$ cat config.mk
export PLATFORM = ihp-sg13g2
export DESIGN_NAME = spi_sclk_gen_flat
export DESIGN_NICKNAME = d
export VERILOG_FILES = /design/src/rtl/spi_pkg.sv /design/src/rtl/spi_sclk_gen_if.sv /design/src/rtl/spi_half_period_ctr.sv /design/src/rtl/spi_sclk_gen.sv /design/src/flat_wrapper.sv
export SDC_FILE = /design/constraint.sdc
export NUM_CORES = 1
export LEC_CHECK = 0
export BUFFER_PORTS_ARGS = -buffer_cell sg13g2_buf_2
export CORE_MARGIN = 20
export CORE_UTILIZATION = 45
export DETAILED_ROUTE_END_ITERATION = 8
export GPL_ROUTABILITY_DRIVEN = 0
export PLACE_DENSITY_LB_ADDON = 0.12
export SLEW_MARGIN = 20
export SYNTH_ARGS = -nofsm -noshare
export SYNTH_HDL_FRONTEND = slang
export SYNTH_SLANG_ARGS = --single-unit
export TNS_END_PERCENT = 50
$ cat constraint.sdc
create_clock -name clk -period 1.66 [get_ports clk]
set_clock_uncertainty 0.05 [all_clocks]
set_input_delay 0.166 -clock clk [delete_from_list [all_inputs] [get_ports clk]]
set_output_delay 0.166 -clock clk [all_outputs]
set_load 0.02 [all_outputs]
$ cat src/rtl/spi_pkg.sv
// rtl/spi_pkg.sv - shared types, defaults and edge-strobe decode for the SPI clock path
package spi_pkg;

  // Default widths, shared with the SPI master top
  localparam int DEF_DIV_W  = 8;
  localparam int DEF_BITS_W = 6;

  // Burst sequencer states
  typedef enum logic [1:0] {
    IDLE  = 2'd0,
    RUN   = 2'd1,
    GUARD = 2'd2
  } sclk_state_t;

  // Decode which strobe an SCLK edge carries; result is {sample, shift}.
  // With CPHA=0 the final trailing edge carries no shift because the last
  // bit has already been presented on the line.
  function automatic logic [1:0] edge_strobes(input logic cpha,
                                              input logic leading,
                                              input logic last_edge);
    logic sample;
    logic shift;
    if (cpha) begin
      sample = !leading;
      shift  = leading;
    end else begin
      sample = leading;
      shift  = !leading && !last_edge;
    end
    return {sample, shift};
  endfunction

endpackage

$ cat src/rtl/spi_sclk_gen_if.sv
// rtl/spi_sclk_gen_if.sv - control/config and strobe bundle between SPI control FSM and clock generator
interface spi_sclk_gen_if #(
  parameter int DIV_W  = spi_pkg::DEF_DIV_W,
  parameter int BITS_W = spi_pkg::DEF_BITS_W
) ();

  logic              start;
  logic              abort;
  logic [DIV_W-1:0]  div;
  logic [BITS_W-1:0] nbits;
  logic              cpol;
  logic              cpha;
  logic              sclk;
  logic              busy;
  logic              sample_stb;
  logic              shift_stb;
  logic              done;

  // Control FSM side: requests bursts and consumes status
  modport master (
    output start, abort, div, nbits, cpol, cpha,
    input  sclk, busy, sample_stb, shift_stb, done
  );

  // Clock generator side
  modport slave (
    input  start, abort, div, nbits, cpol, cpha,
    output sclk, busy, sample_stb, shift_stb, done
  );

endinterface

$ cat src/rtl/spi_half_period_ctr.sv
// rtl/spi_half_period_ctr.sv - loadable down-counter that reloads itself and ticks at zero
module spi_half_period_ctr #(
  parameter int W = 8
) (
  input  logic         clk,
  input  logic         rst,
  input  logic         load,
  input  logic [W-1:0] load_val,
  input  logic         en,
  input  logic [W-1:0] reload_val,
  output logic         tick
);

  logic [W-1:0] cnt;

  // tick marks the cycle in which the counter sits at zero and will reload
  assign tick = en && (cnt == '0);

  // Count down while enabled; an explicit load overrides counting
  always_ff @(posedge clk or negedge rst) begin
    if (!rst) begin
      cnt <= '0;
    end else if (load) begin
      cnt <= load_val;
    end else if (en) begin
      if (cnt == '0) begin
        cnt <= reload_val;
      end else begin
        cnt <= cnt - W'(1);
      end
    end
  end

endmodule

$ cat src/rtl/spi_sclk_gen.sv
// rtl/spi_sclk_gen.sv - programmable SPI SCLK burst generator with per-edge sample/shift strobes
module spi_sclk_gen
  import spi_pkg::*;
#(
  parameter int DIV_W  = DEF_DIV_W,
  parameter int BITS_W = DEF_BITS_W
) (
  input  logic                clk,
  input  logic                rst,
  spi_sclk_gen_if.slave       bus
);

  sclk_state_t        state;
  logic [DIV_W-1:0]   div_l;
  logic [BITS_W-1:0]  nbits_l;
  logic               cpol_l;
  logic               cpha_l;
  logic [BITS_W:0]    edge_cnt;

  logic               sclk_r;
  logic               busy_r;
  logic               sample_r;
  logic               shift_r;
  logic               done_r;

  logic               accept;
  logic               cancel;
  logic               finish;
  logic               tick;
  logic               ctr_load;
  logic [DIV_W-1:0]   ctr_load_val;
  logic               ctr_en;
  logic [BITS_W:0]    edge_nxt;
  logic               last_edge;
  logic               leading;

  // abort beats a simultaneous start; nbits=0 requests are ignored
  assign accept = (state == IDLE) && bus.start && !bus.abort && (bus.nbits != '0);
  assign cancel = (state != IDLE) && bus.abort;
  assign finish = (state == GUARD) && done_r && !bus.abort;

  assign edge_nxt  = edge_cnt + (BITS_W+1)'(1);
  assign last_edge = (edge_nxt == {nbits_l, 1'b0});
  assign leading   = edge_nxt[0];

  // The accept cycle counts as the first cycle of the first half-period, so the
  // counter starts at div-1; with div=0 the first edge is taken in the accept
  // cycle itself and the counter starts at 0 for the second edge.
  assign ctr_load     = accept || cancel || finish;
  assign ctr_load_val = (accept && (bus.div != '0)) ? (bus.div - DIV_W'(1)) : '0;
  assign ctr_en       = (state != IDLE);

  spi_half_period_ctr #(.W(DIV_W)) u_hp_ctr (
    .clk        (clk),
    .rst        (rst),
    .load       (ctr_load),
    .load_val   (ctr_load_val),
    .en         (ctr_en),
    .reload_val (div_l),
    .tick       (tick)
  );

  // Burst sequencer: latches config, walks the edges, then a guard half-period
  always_ff @(posedge clk or negedge rst) begin
    if (!rst) begin
      state    <= IDLE;
      div_l    <= '0;
      nbits_l  <= '0;
      cpol_l   <= 1'b0;
      cpha_l   <= 1'b0;
      edge_cnt <= '0;
      sclk_r   <= 1'b0;
      busy_r   <= 1'b0;
      sample_r <= 1'b0;
      shift_r  <= 1'b0;
      done_r   <= 1'b0;
    end else begin
      sample_r <= 1'b0;
      shift_r  <= 1'b0;
      done_r   <= 1'b0;
      case (state)
        IDLE: begin
          sclk_r <= bus.cpol;
          if (accept) begin
            div_l   <= bus.div;
            nbits_l <= bus.nbits;
            cpol_l  <= bus.cpol;
            cpha_l  <= bus.cpha;
            busy_r  <= 1'b1;
            state   <= RUN;
            if (bus.div == '0) begin
              sclk_r   <= ~bus.cpol;
              edge_cnt <= (BITS_W+1)'(1);
              {sample_r, shift_r} <= edge_strobes(bus.cpha, 1'b1, 1'b0);
            end else begin
              edge_cnt <= '0;
            end
          end
        end
        RUN: begin
          if (bus.abort) begin
            state    <= IDLE;
            busy_r   <= 1'b0;
            sclk_r   <= bus.cpol;
            edge_cnt <= '0;
          end else if (tick) begin
            sclk_r   <= ~sclk_r;
            edge_cnt <= edge_nxt;
            {sample_r, shift_r} <= edge_strobes(cpha_l, leading, last_edge);
            if (last_edge) begin
              state <= GUARD;
            end
          end
        end
        GUARD: begin
          if (bus.abort || done_r) begin
            state    <= IDLE;
            busy_r   <= 1'b0;
            sclk_r   <= bus.abort ? bus.cpol : cpol_l;
            edge_cnt <= '0;
          end else if (tick) begin
            done_r <= 1'b1;
          end
        end
        default: begin
          state    <= IDLE;
          busy_r   <= 1'b0;
          edge_cnt <= '0;
        end
      endcase
    end
  end

  assign bus.sclk       = sclk_r;
  assign bus.busy       = busy_r;
  assign bus.sample_stb = sample_r;
  assign bus.shift_stb  = shift_r;
  assign bus.done       = done_r;

endmodule
$ cat src/flat_wrapper.sv
// flat-port wrapper written by rule: the top's interface ports become plain ports
module spi_sclk_gen_flat import spi_pkg::*;
#(
  parameter int DIV_W  = DEF_DIV_W,
  parameter int BITS_W = DEF_BITS_W
)
  (clk, rst, bus_start, bus_abort, bus_div, bus_nbits, bus_cpol, bus_cpha, bus_sclk, bus_busy, bus_sample_stb, bus_shift_stb, bus_done);
  spi_sclk_gen_if #(.DIV_W(DIV_W), .BITS_W(BITS_W)) bus_i ();
  input  logic clk;
  input  logic rst;
  input wire logic [$bits(bus_i.start)-1:0] bus_start;
  input wire logic [$bits(bus_i.abort)-1:0] bus_abort;
  input wire logic [$bits(bus_i.div)-1:0] bus_div;
  input wire logic [$bits(bus_i.nbits)-1:0] bus_nbits;
  input wire logic [$bits(bus_i.cpol)-1:0] bus_cpol;
  input wire logic [$bits(bus_i.cpha)-1:0] bus_cpha;
  output wire logic [$bits(bus_i.sclk)-1:0] bus_sclk;
  output wire logic [$bits(bus_i.busy)-1:0] bus_busy;
  output wire logic [$bits(bus_i.sample_stb)-1:0] bus_sample_stb;
  output wire logic [$bits(bus_i.shift_stb)-1:0] bus_shift_stb;
  output wire logic [$bits(bus_i.done)-1:0] bus_done;
  assign bus_i.start = bus_start;
  assign bus_i.abort = bus_abort;
  assign bus_i.div = bus_div;
  assign bus_i.nbits = bus_nbits;
  assign bus_i.cpol = bus_cpol;
  assign bus_i.cpha = bus_cpha;
  assign bus_sclk = bus_i.sclk;
  assign bus_busy = bus_i.busy;
  assign bus_sample_stb = bus_i.sample_stb;
  assign bus_shift_stb = bus_i.shift_stb;
  assign bus_done = bus_i.done;
  spi_sclk_gen #(.DIV_W(DIV_W), .BITS_W(BITS_W)) u_core (.clk(clk), .rst(rst), .bus(bus_i));
endmodule
# Word-level counts from Yosys, hierarchy flattened
# Index checks and enable logic that the tools add are counted.
# totals
elab_cells	97
reg_bits	38
in_bits	20
output_inout_bits	5
# op_classes
n_bitwise	2
reduce_logical	28
eq_ne	8
add_sub_neg	3
muxes	44
# op_table
cell	count
$mux W8	4
$mux W7	4
$mux W1	25
$pmux W7 S3	1
$logic_not A8 Y1	2
$sub A8 B1 Y8 const B	2
$mux W2	5
$logic_and A1 B1 Y1	9
$reduce_and A3 Y1	3
$reduce_bool A8 Y1	1
$add A7 B1 Y7 const B	1
$eq A7 B7 Y1	1
$ne A3 B2 Y1 const B	2
$pmux W1 S3	2
$pmux W2 S3	1
$reduce_bool A6 Y1	1
$ne A2 B2 Y1 const B	2
$pmux W1 S2	2
$reduce_and A4 Y1	1
$reduce_bool A2 Y1	2
$logic_not A1 Y1	3
$logic_or A1 B1 Y1	3
$reduce_bool A3 Y1	1
$eq A2 B1 Y1 const B	1
other kinds (5)	6

# Longest topological paths before layout
# logic_depth
ltp_word	8
depth_mapped	8
ltp_nobuf	5

# By module
# Synthesis repeated with hierarchy kept, for this count alone.
# hier_totals
cells_unflattened	239
area_unflattened_um2	3947.7
# by_module_without_submodules
module	n_inst	seq_area_each_um2	cells_per_inst	area_per_inst_um2
spi_sclk_gen	1	1469.7	177	3018.9
spi_half_period_ctr	1	391.9	62	928.7

# Least setup slack after synthesis
# OpenSTA, ideal clock, no wires.
# synth_timing
path_kind	register -> register
startpoint	register u_core.u_hp_ctr.cnt[0]
endpoint	register u_core.edge_cnt[0]
required_ns	1.488
arrival_time_ns	1.179
synth_period_minus_slack_ns	1.352
stages_incl_launch_ff	8
path_slack_ns	0.308
setup_time_ns	0.122
path_buffers	3
path_cell_list	dfrbpq_1 or4_1 buf_2 or3_1 buf_1 a221oi_1 buf_2 mux2_1
# synth_via
elab_chain_cells	4
# synth_lines
element	line_no	rtl
from (decl)	spi_half_period_ctr.sv:14	logic [W-1:0] cnt;
from (signal assigned)	spi_half_period_ctr.sv:24	cnt <= load_val;
from (signal assigned)	spi_half_period_ctr.sv:27	cnt <= reload_val;
from (signal assigned)	spi_half_period_ctr.sv:29	cnt <= cnt - W'(1);
$logic_not A8 Y1	spi_half_period_ctr.sv:17	assign tick = en && (cnt == '0);
$logic_and A1 B1 Y1	spi_half_period_ctr.sv:17	
$ne A3 B2 Y1 (no line)	-	
$reduce_and A3 Y1 (no line)	-	
to (signal assigned)	spi_sclk_gen.sv:93	edge_cnt <= (BITS_W+1)'(1);
to (signal assigned)	spi_sclk_gen.sv:108	edge_cnt <= edge_nxt;
to (decl)	spi_sclk_gen.sv:18	logic [BITS_W:0] edge_cnt;
# Every way passes these cells.
# A chain may end at the register's enable or synchronous reset.

# Worst setup path after layout
# layout_timing
startpoint	register u_core.edge_cnt[1]
endpoint	register u_core.state[1]
# layout_via
elab_chain_cells	4
# layout_lines
element	line_no	rtl
$add A7 B1 Y7	spi_sclk_gen.sv:42	assign edge_nxt = edge_cnt + (BITS_W+1)'(1);
$eq A7 B7 Y1	spi_sclk_gen.sv:43	assign last_edge = (edge_nxt == {nbits_l, 1'b0});
$ne A3 B2 Y1 (no line)	-	
$reduce_and A4 Y1 (no line)	-	
to (signal assigned)	spi_sclk_gen.sv:66	state <= IDLE;
to (signal assigned)	spi_sclk_gen.sv:90	state <= RUN;
to (signal assigned)	spi_sclk_gen.sv:102	state <= IDLE;
to (decl)	spi_sclk_gen.sv:13	sclk_state_t state;
# Every way passes these cells.

==> summary.txt <==
Setup path
  – Slowest cell on crit path: dfrbpq_1
  – Data arrival, critical path: 1.46 ns
  – RR Endpoint: u_core.state[1]$_DFFE_PN0P_
  – Worst path depth: 6
  – Critical Path Start Type: flip-flop
  – Worst setup path end: u_core.state[1]$_DFFE_PN0P_
  – Critical-path cell list: buf_1, and4_1, xnor2_1, a221oi_1, nor4_1, a21o_1
  – Slowest stage delay, CP: 0.24 ns
  – WS Path Type: reg2reg
  – Worst Path Required: 1.72 ns
  – Worst path top cell family by delay: simple AND/OR/NAND/NOR gates
  – Worst R2R Path Depth: 6
  – RR Startpoint: u_core.edge_cnt[1]$_DFFE_PN0P_
  – CP Buf/Inv Count: 1
  – CP max FO: 6
  – Crit end category: flip-flop
  – R2R Setup Slk: 0.26 ns
  – Launch point of the worst path: u_core.edge_cnt[1]$_DFFE_PN0P_

Pwr
  – Power per cell area: 536 mW/mm²
  – Peak supply drop: 6.45 mV
  – Clock power share: 0.174
  – Sw Ratio: 0.218
  – Pleak: 272 nW
  – Pint: 1.86 mW
  – Net Sw Power: 519 µW
  – Seq pwr share: 0.654
  – Final Power: 2.38 mW
  – Logic pwr share: 0.171

Synthesis
  – Primary FF master, synth: dfrbpq_1
  – Yosys cell types: 30
  – Top cells by count, synth: dfrbpq_1 (38), a21oi_1 (16), inv_1 (16), mux2_1 (16), o21ai_1 (16)
  – Syn Area/Cell: 16.3 µm²
  – Syn Std Cell Area: 0.00402 mm²
  – Most instantiated library cell after synthesis: dfrbpq_1
  – FF+latch count, synth: 38
  – Syn_nets: 267
  – Synth top area cells: dfrbpq_1 (46%), mux2_1 (7.2%), a21oi_1 (3.6%)
  – Post-synth top area cell: dfrbpq_1
  – Gate count of the mapped netlist: 247
  – Synth warn: 1
  – Sequential share of the synthesized area: 0.463
  – Top cell type's share of synthesized area: 0.463

Final layout
  – Area growth from synthesis to layout: 10.6%
  – Register area: 0.00186 mm²
  – Multi-input gate area: 0.00196 mm²
  – Fill count: 509
  – Share of layout cells above drive strength 1: 0.131
  – Antenna diodes: 0
  – Final core utilization: 0.521
  – Nets: 311

STA
  – Post-route setup TNS: 0 ns
  – Final Hold Fails: 0
  – Slew Limit Headroom: 0.809
  – Final worst-path cycle share: 0.844
  – WHS: 0.0890 ns
  – Setup ws final: 0.259 ns
  – Fmax: 0.714 GHz
  – Count of final setup violators: 0
  – Worst-margin pin slew: 0.478 ns
  – Tmin final: 1.40 ns
  – Setup repair after global routing missed its margin: no
  – Fin. max-slew vios: 0
  – Max-fanout violation count: 0

Global route
  – Largest net degree at the start of global routing: 9
  – Initial antenna violation count: 0
  – First-pass GRT wire length: 12.0 mm
  – Total gr overflow: 0
  – Vias in the first global route: 1936
  – Global-route usage over all layers: 0.0600

Flow run
  – Maxcap violations: 0

Routing
  – WL/cell: 25.2 µm
  – Via/cell ratio: 6.54
  – First DRT Iteration DRCs: 147
  – DRT antenna net count: 0
  – Vias: 1904
  – Initial DRT Pass Iterations: 4
  – Post-Route WL: 7.33 mm
  – DRC viols: 0

Clock tree
  – CTS resizes: 0
  – Clock buffer depth: 2
  – Sink Count: 38
  – Setup Fix Bufs, Post-CTS: 0
  – H-tree depth: 3
  – TritonCTS buffer count: 9
  – Clock slew seen by the registers of the worst setup and hold paths: 0.04 ns
  – Worst-Skew Late Latency: 0.23 ns
  – CTS Hold Bufs: 0
  – Root buf cell: buf_4
  – CTS tree: built

Die
  – Starting Density: 0.471
  – FP Rows: 24
  – Die footprint: 0.0181 mm²
  – DIE HEIGHT: 135 µm
  – Die Wd: 135 µm
  – Core Box Area: 0.00853 mm²
  – Ports: 25
  – Tapcell Cnt: 0

Placed design
  – Pre-CTS WS: 0.150 ns
  – Detail Placement HPWL: 5.59 mm
  – Port bufs: 24

Hold path
  – HP Class: in2reg

Run status
  – Status: complete, no violations
## power by group through the flow
stage	clock, mW	sequential [mW]	combinational, mW
after floorplan	0	1.55	0.305
after global placement	0	1.57	0.402
after detailed placement	0	1.58	0.403
after CTS	0.434	1.56	0.407
after global routing	0.466	1.58	0.455
final	0.416	1.56	0.408
## per-layer routing
layer / up-vias / share of wire / track usage / wire length, µm
Metal5: - / 0 / 0 / 0
Metal1: 1013 / - / - / -
Metal2: 861 / 0.53 / 0.159 / 3920
Metal4: 0 / 0.016 / 0 / 120
Metal3: 30 / 0.45 / 0.0897 / 3290
## worst min path at each step
stage               slack [ns]  cells past startpoint                            end                         from
global placement          0.23                      2    u_core.div_l[0]$_DFFE_PN0P_  u_core.div_l[0]$_DFFE_PN0P_
detailed placement        0.24                      2    u_core.div_l[0]$_DFFE_PN0P_  u_core.div_l[0]$_DFFE_PN0P_
CTS                       0.07                      2  u_core.nbits_l[4]$_DFFE_PN0P_                 bus_nbits[4]
finish                    0.09                      2  u_core.nbits_l[4]$_DFFE_PN0P_                 bus_nbits[4]
global route              0.07                      2  u_core.nbits_l[4]$_DFFE_PN0P_                 bus_nbits[4]
floorplan                 0.21                      0    u_core.bus.busy$_DFFE_PN0P_                          rst
## final cells by class
class | instances | area share
Inverter | 16 | 0.0196
Clock inverter | 2 | 0.00245
Clock buffer | 9 | 0.0294
Sequential cell | 38 | 0.419
Multi-Input combinational cell | 181 | 0.441
Timing Repair Buffer | 45 | 0.0885
## registers in the layout, indices dropped and copies added (netlist names)
| signal | flops |
|---|---|
| u_core.cpha_l | 1 |
| u_core.cpol_l | 1 |
| u_core.state | 2 |
| u_core.bus.busy | 1 |
| u_core.u_hp_ctr.cnt | 8 |
| u_core.bus.done | 1 |
| u_core.nbits_l | 6 |
| u_core.bus.sample_stb | 1 |
| u_core.div_l | 8 |
| u_core.bus.shift_stb | 1 |
| u_core.bus.sclk | 1 |
| u_core.edge_cnt | 7 |
## logic make-up after synthesis
group                  Yosys count  synth area share
AO/OA/AOI/OAI                   55             0.141
XOR/XNOR                        12            0.0433
buffers and inverters           28            0.0487
flip-flops                      38             0.463
multiplexers                    16            0.0722
AND/OR/NAND/NOR                 98             0.232
## through the flow
stage	cell area [µm²]	std cells
5_1_grt	4450	291
4_1_cts	4450	291
3_3_place_gp	4310	280
6_report	4450	291
2_1_floorplan	4020	247
3_5_place_dp	4310	280
## cell usage in the layout (no fill, tap or decap), types with 5 or more instances in the layout
cell,Yosys,routed
inv_1,16,18
xnor2_1,10,10
mux2_1,16,16
dfrbpq_1,38,38
and2_1,6,6
a21oi_1,16,16
nor3_1,10,10
nand2_1,10,10
a21o_1,5,5
nor4_1,8,8
nor2b_1,8,8
buf_4,2,10
buf_1,6,19
a221oi_1,5,5
nand2b_1,9,9
a22oi_1,13,13
buf_2,4,24
nand3_1,14,14
nor2_1,10,10
o21ai_1,16,16
Note: power is estimated with default switching activity, not from simulation.
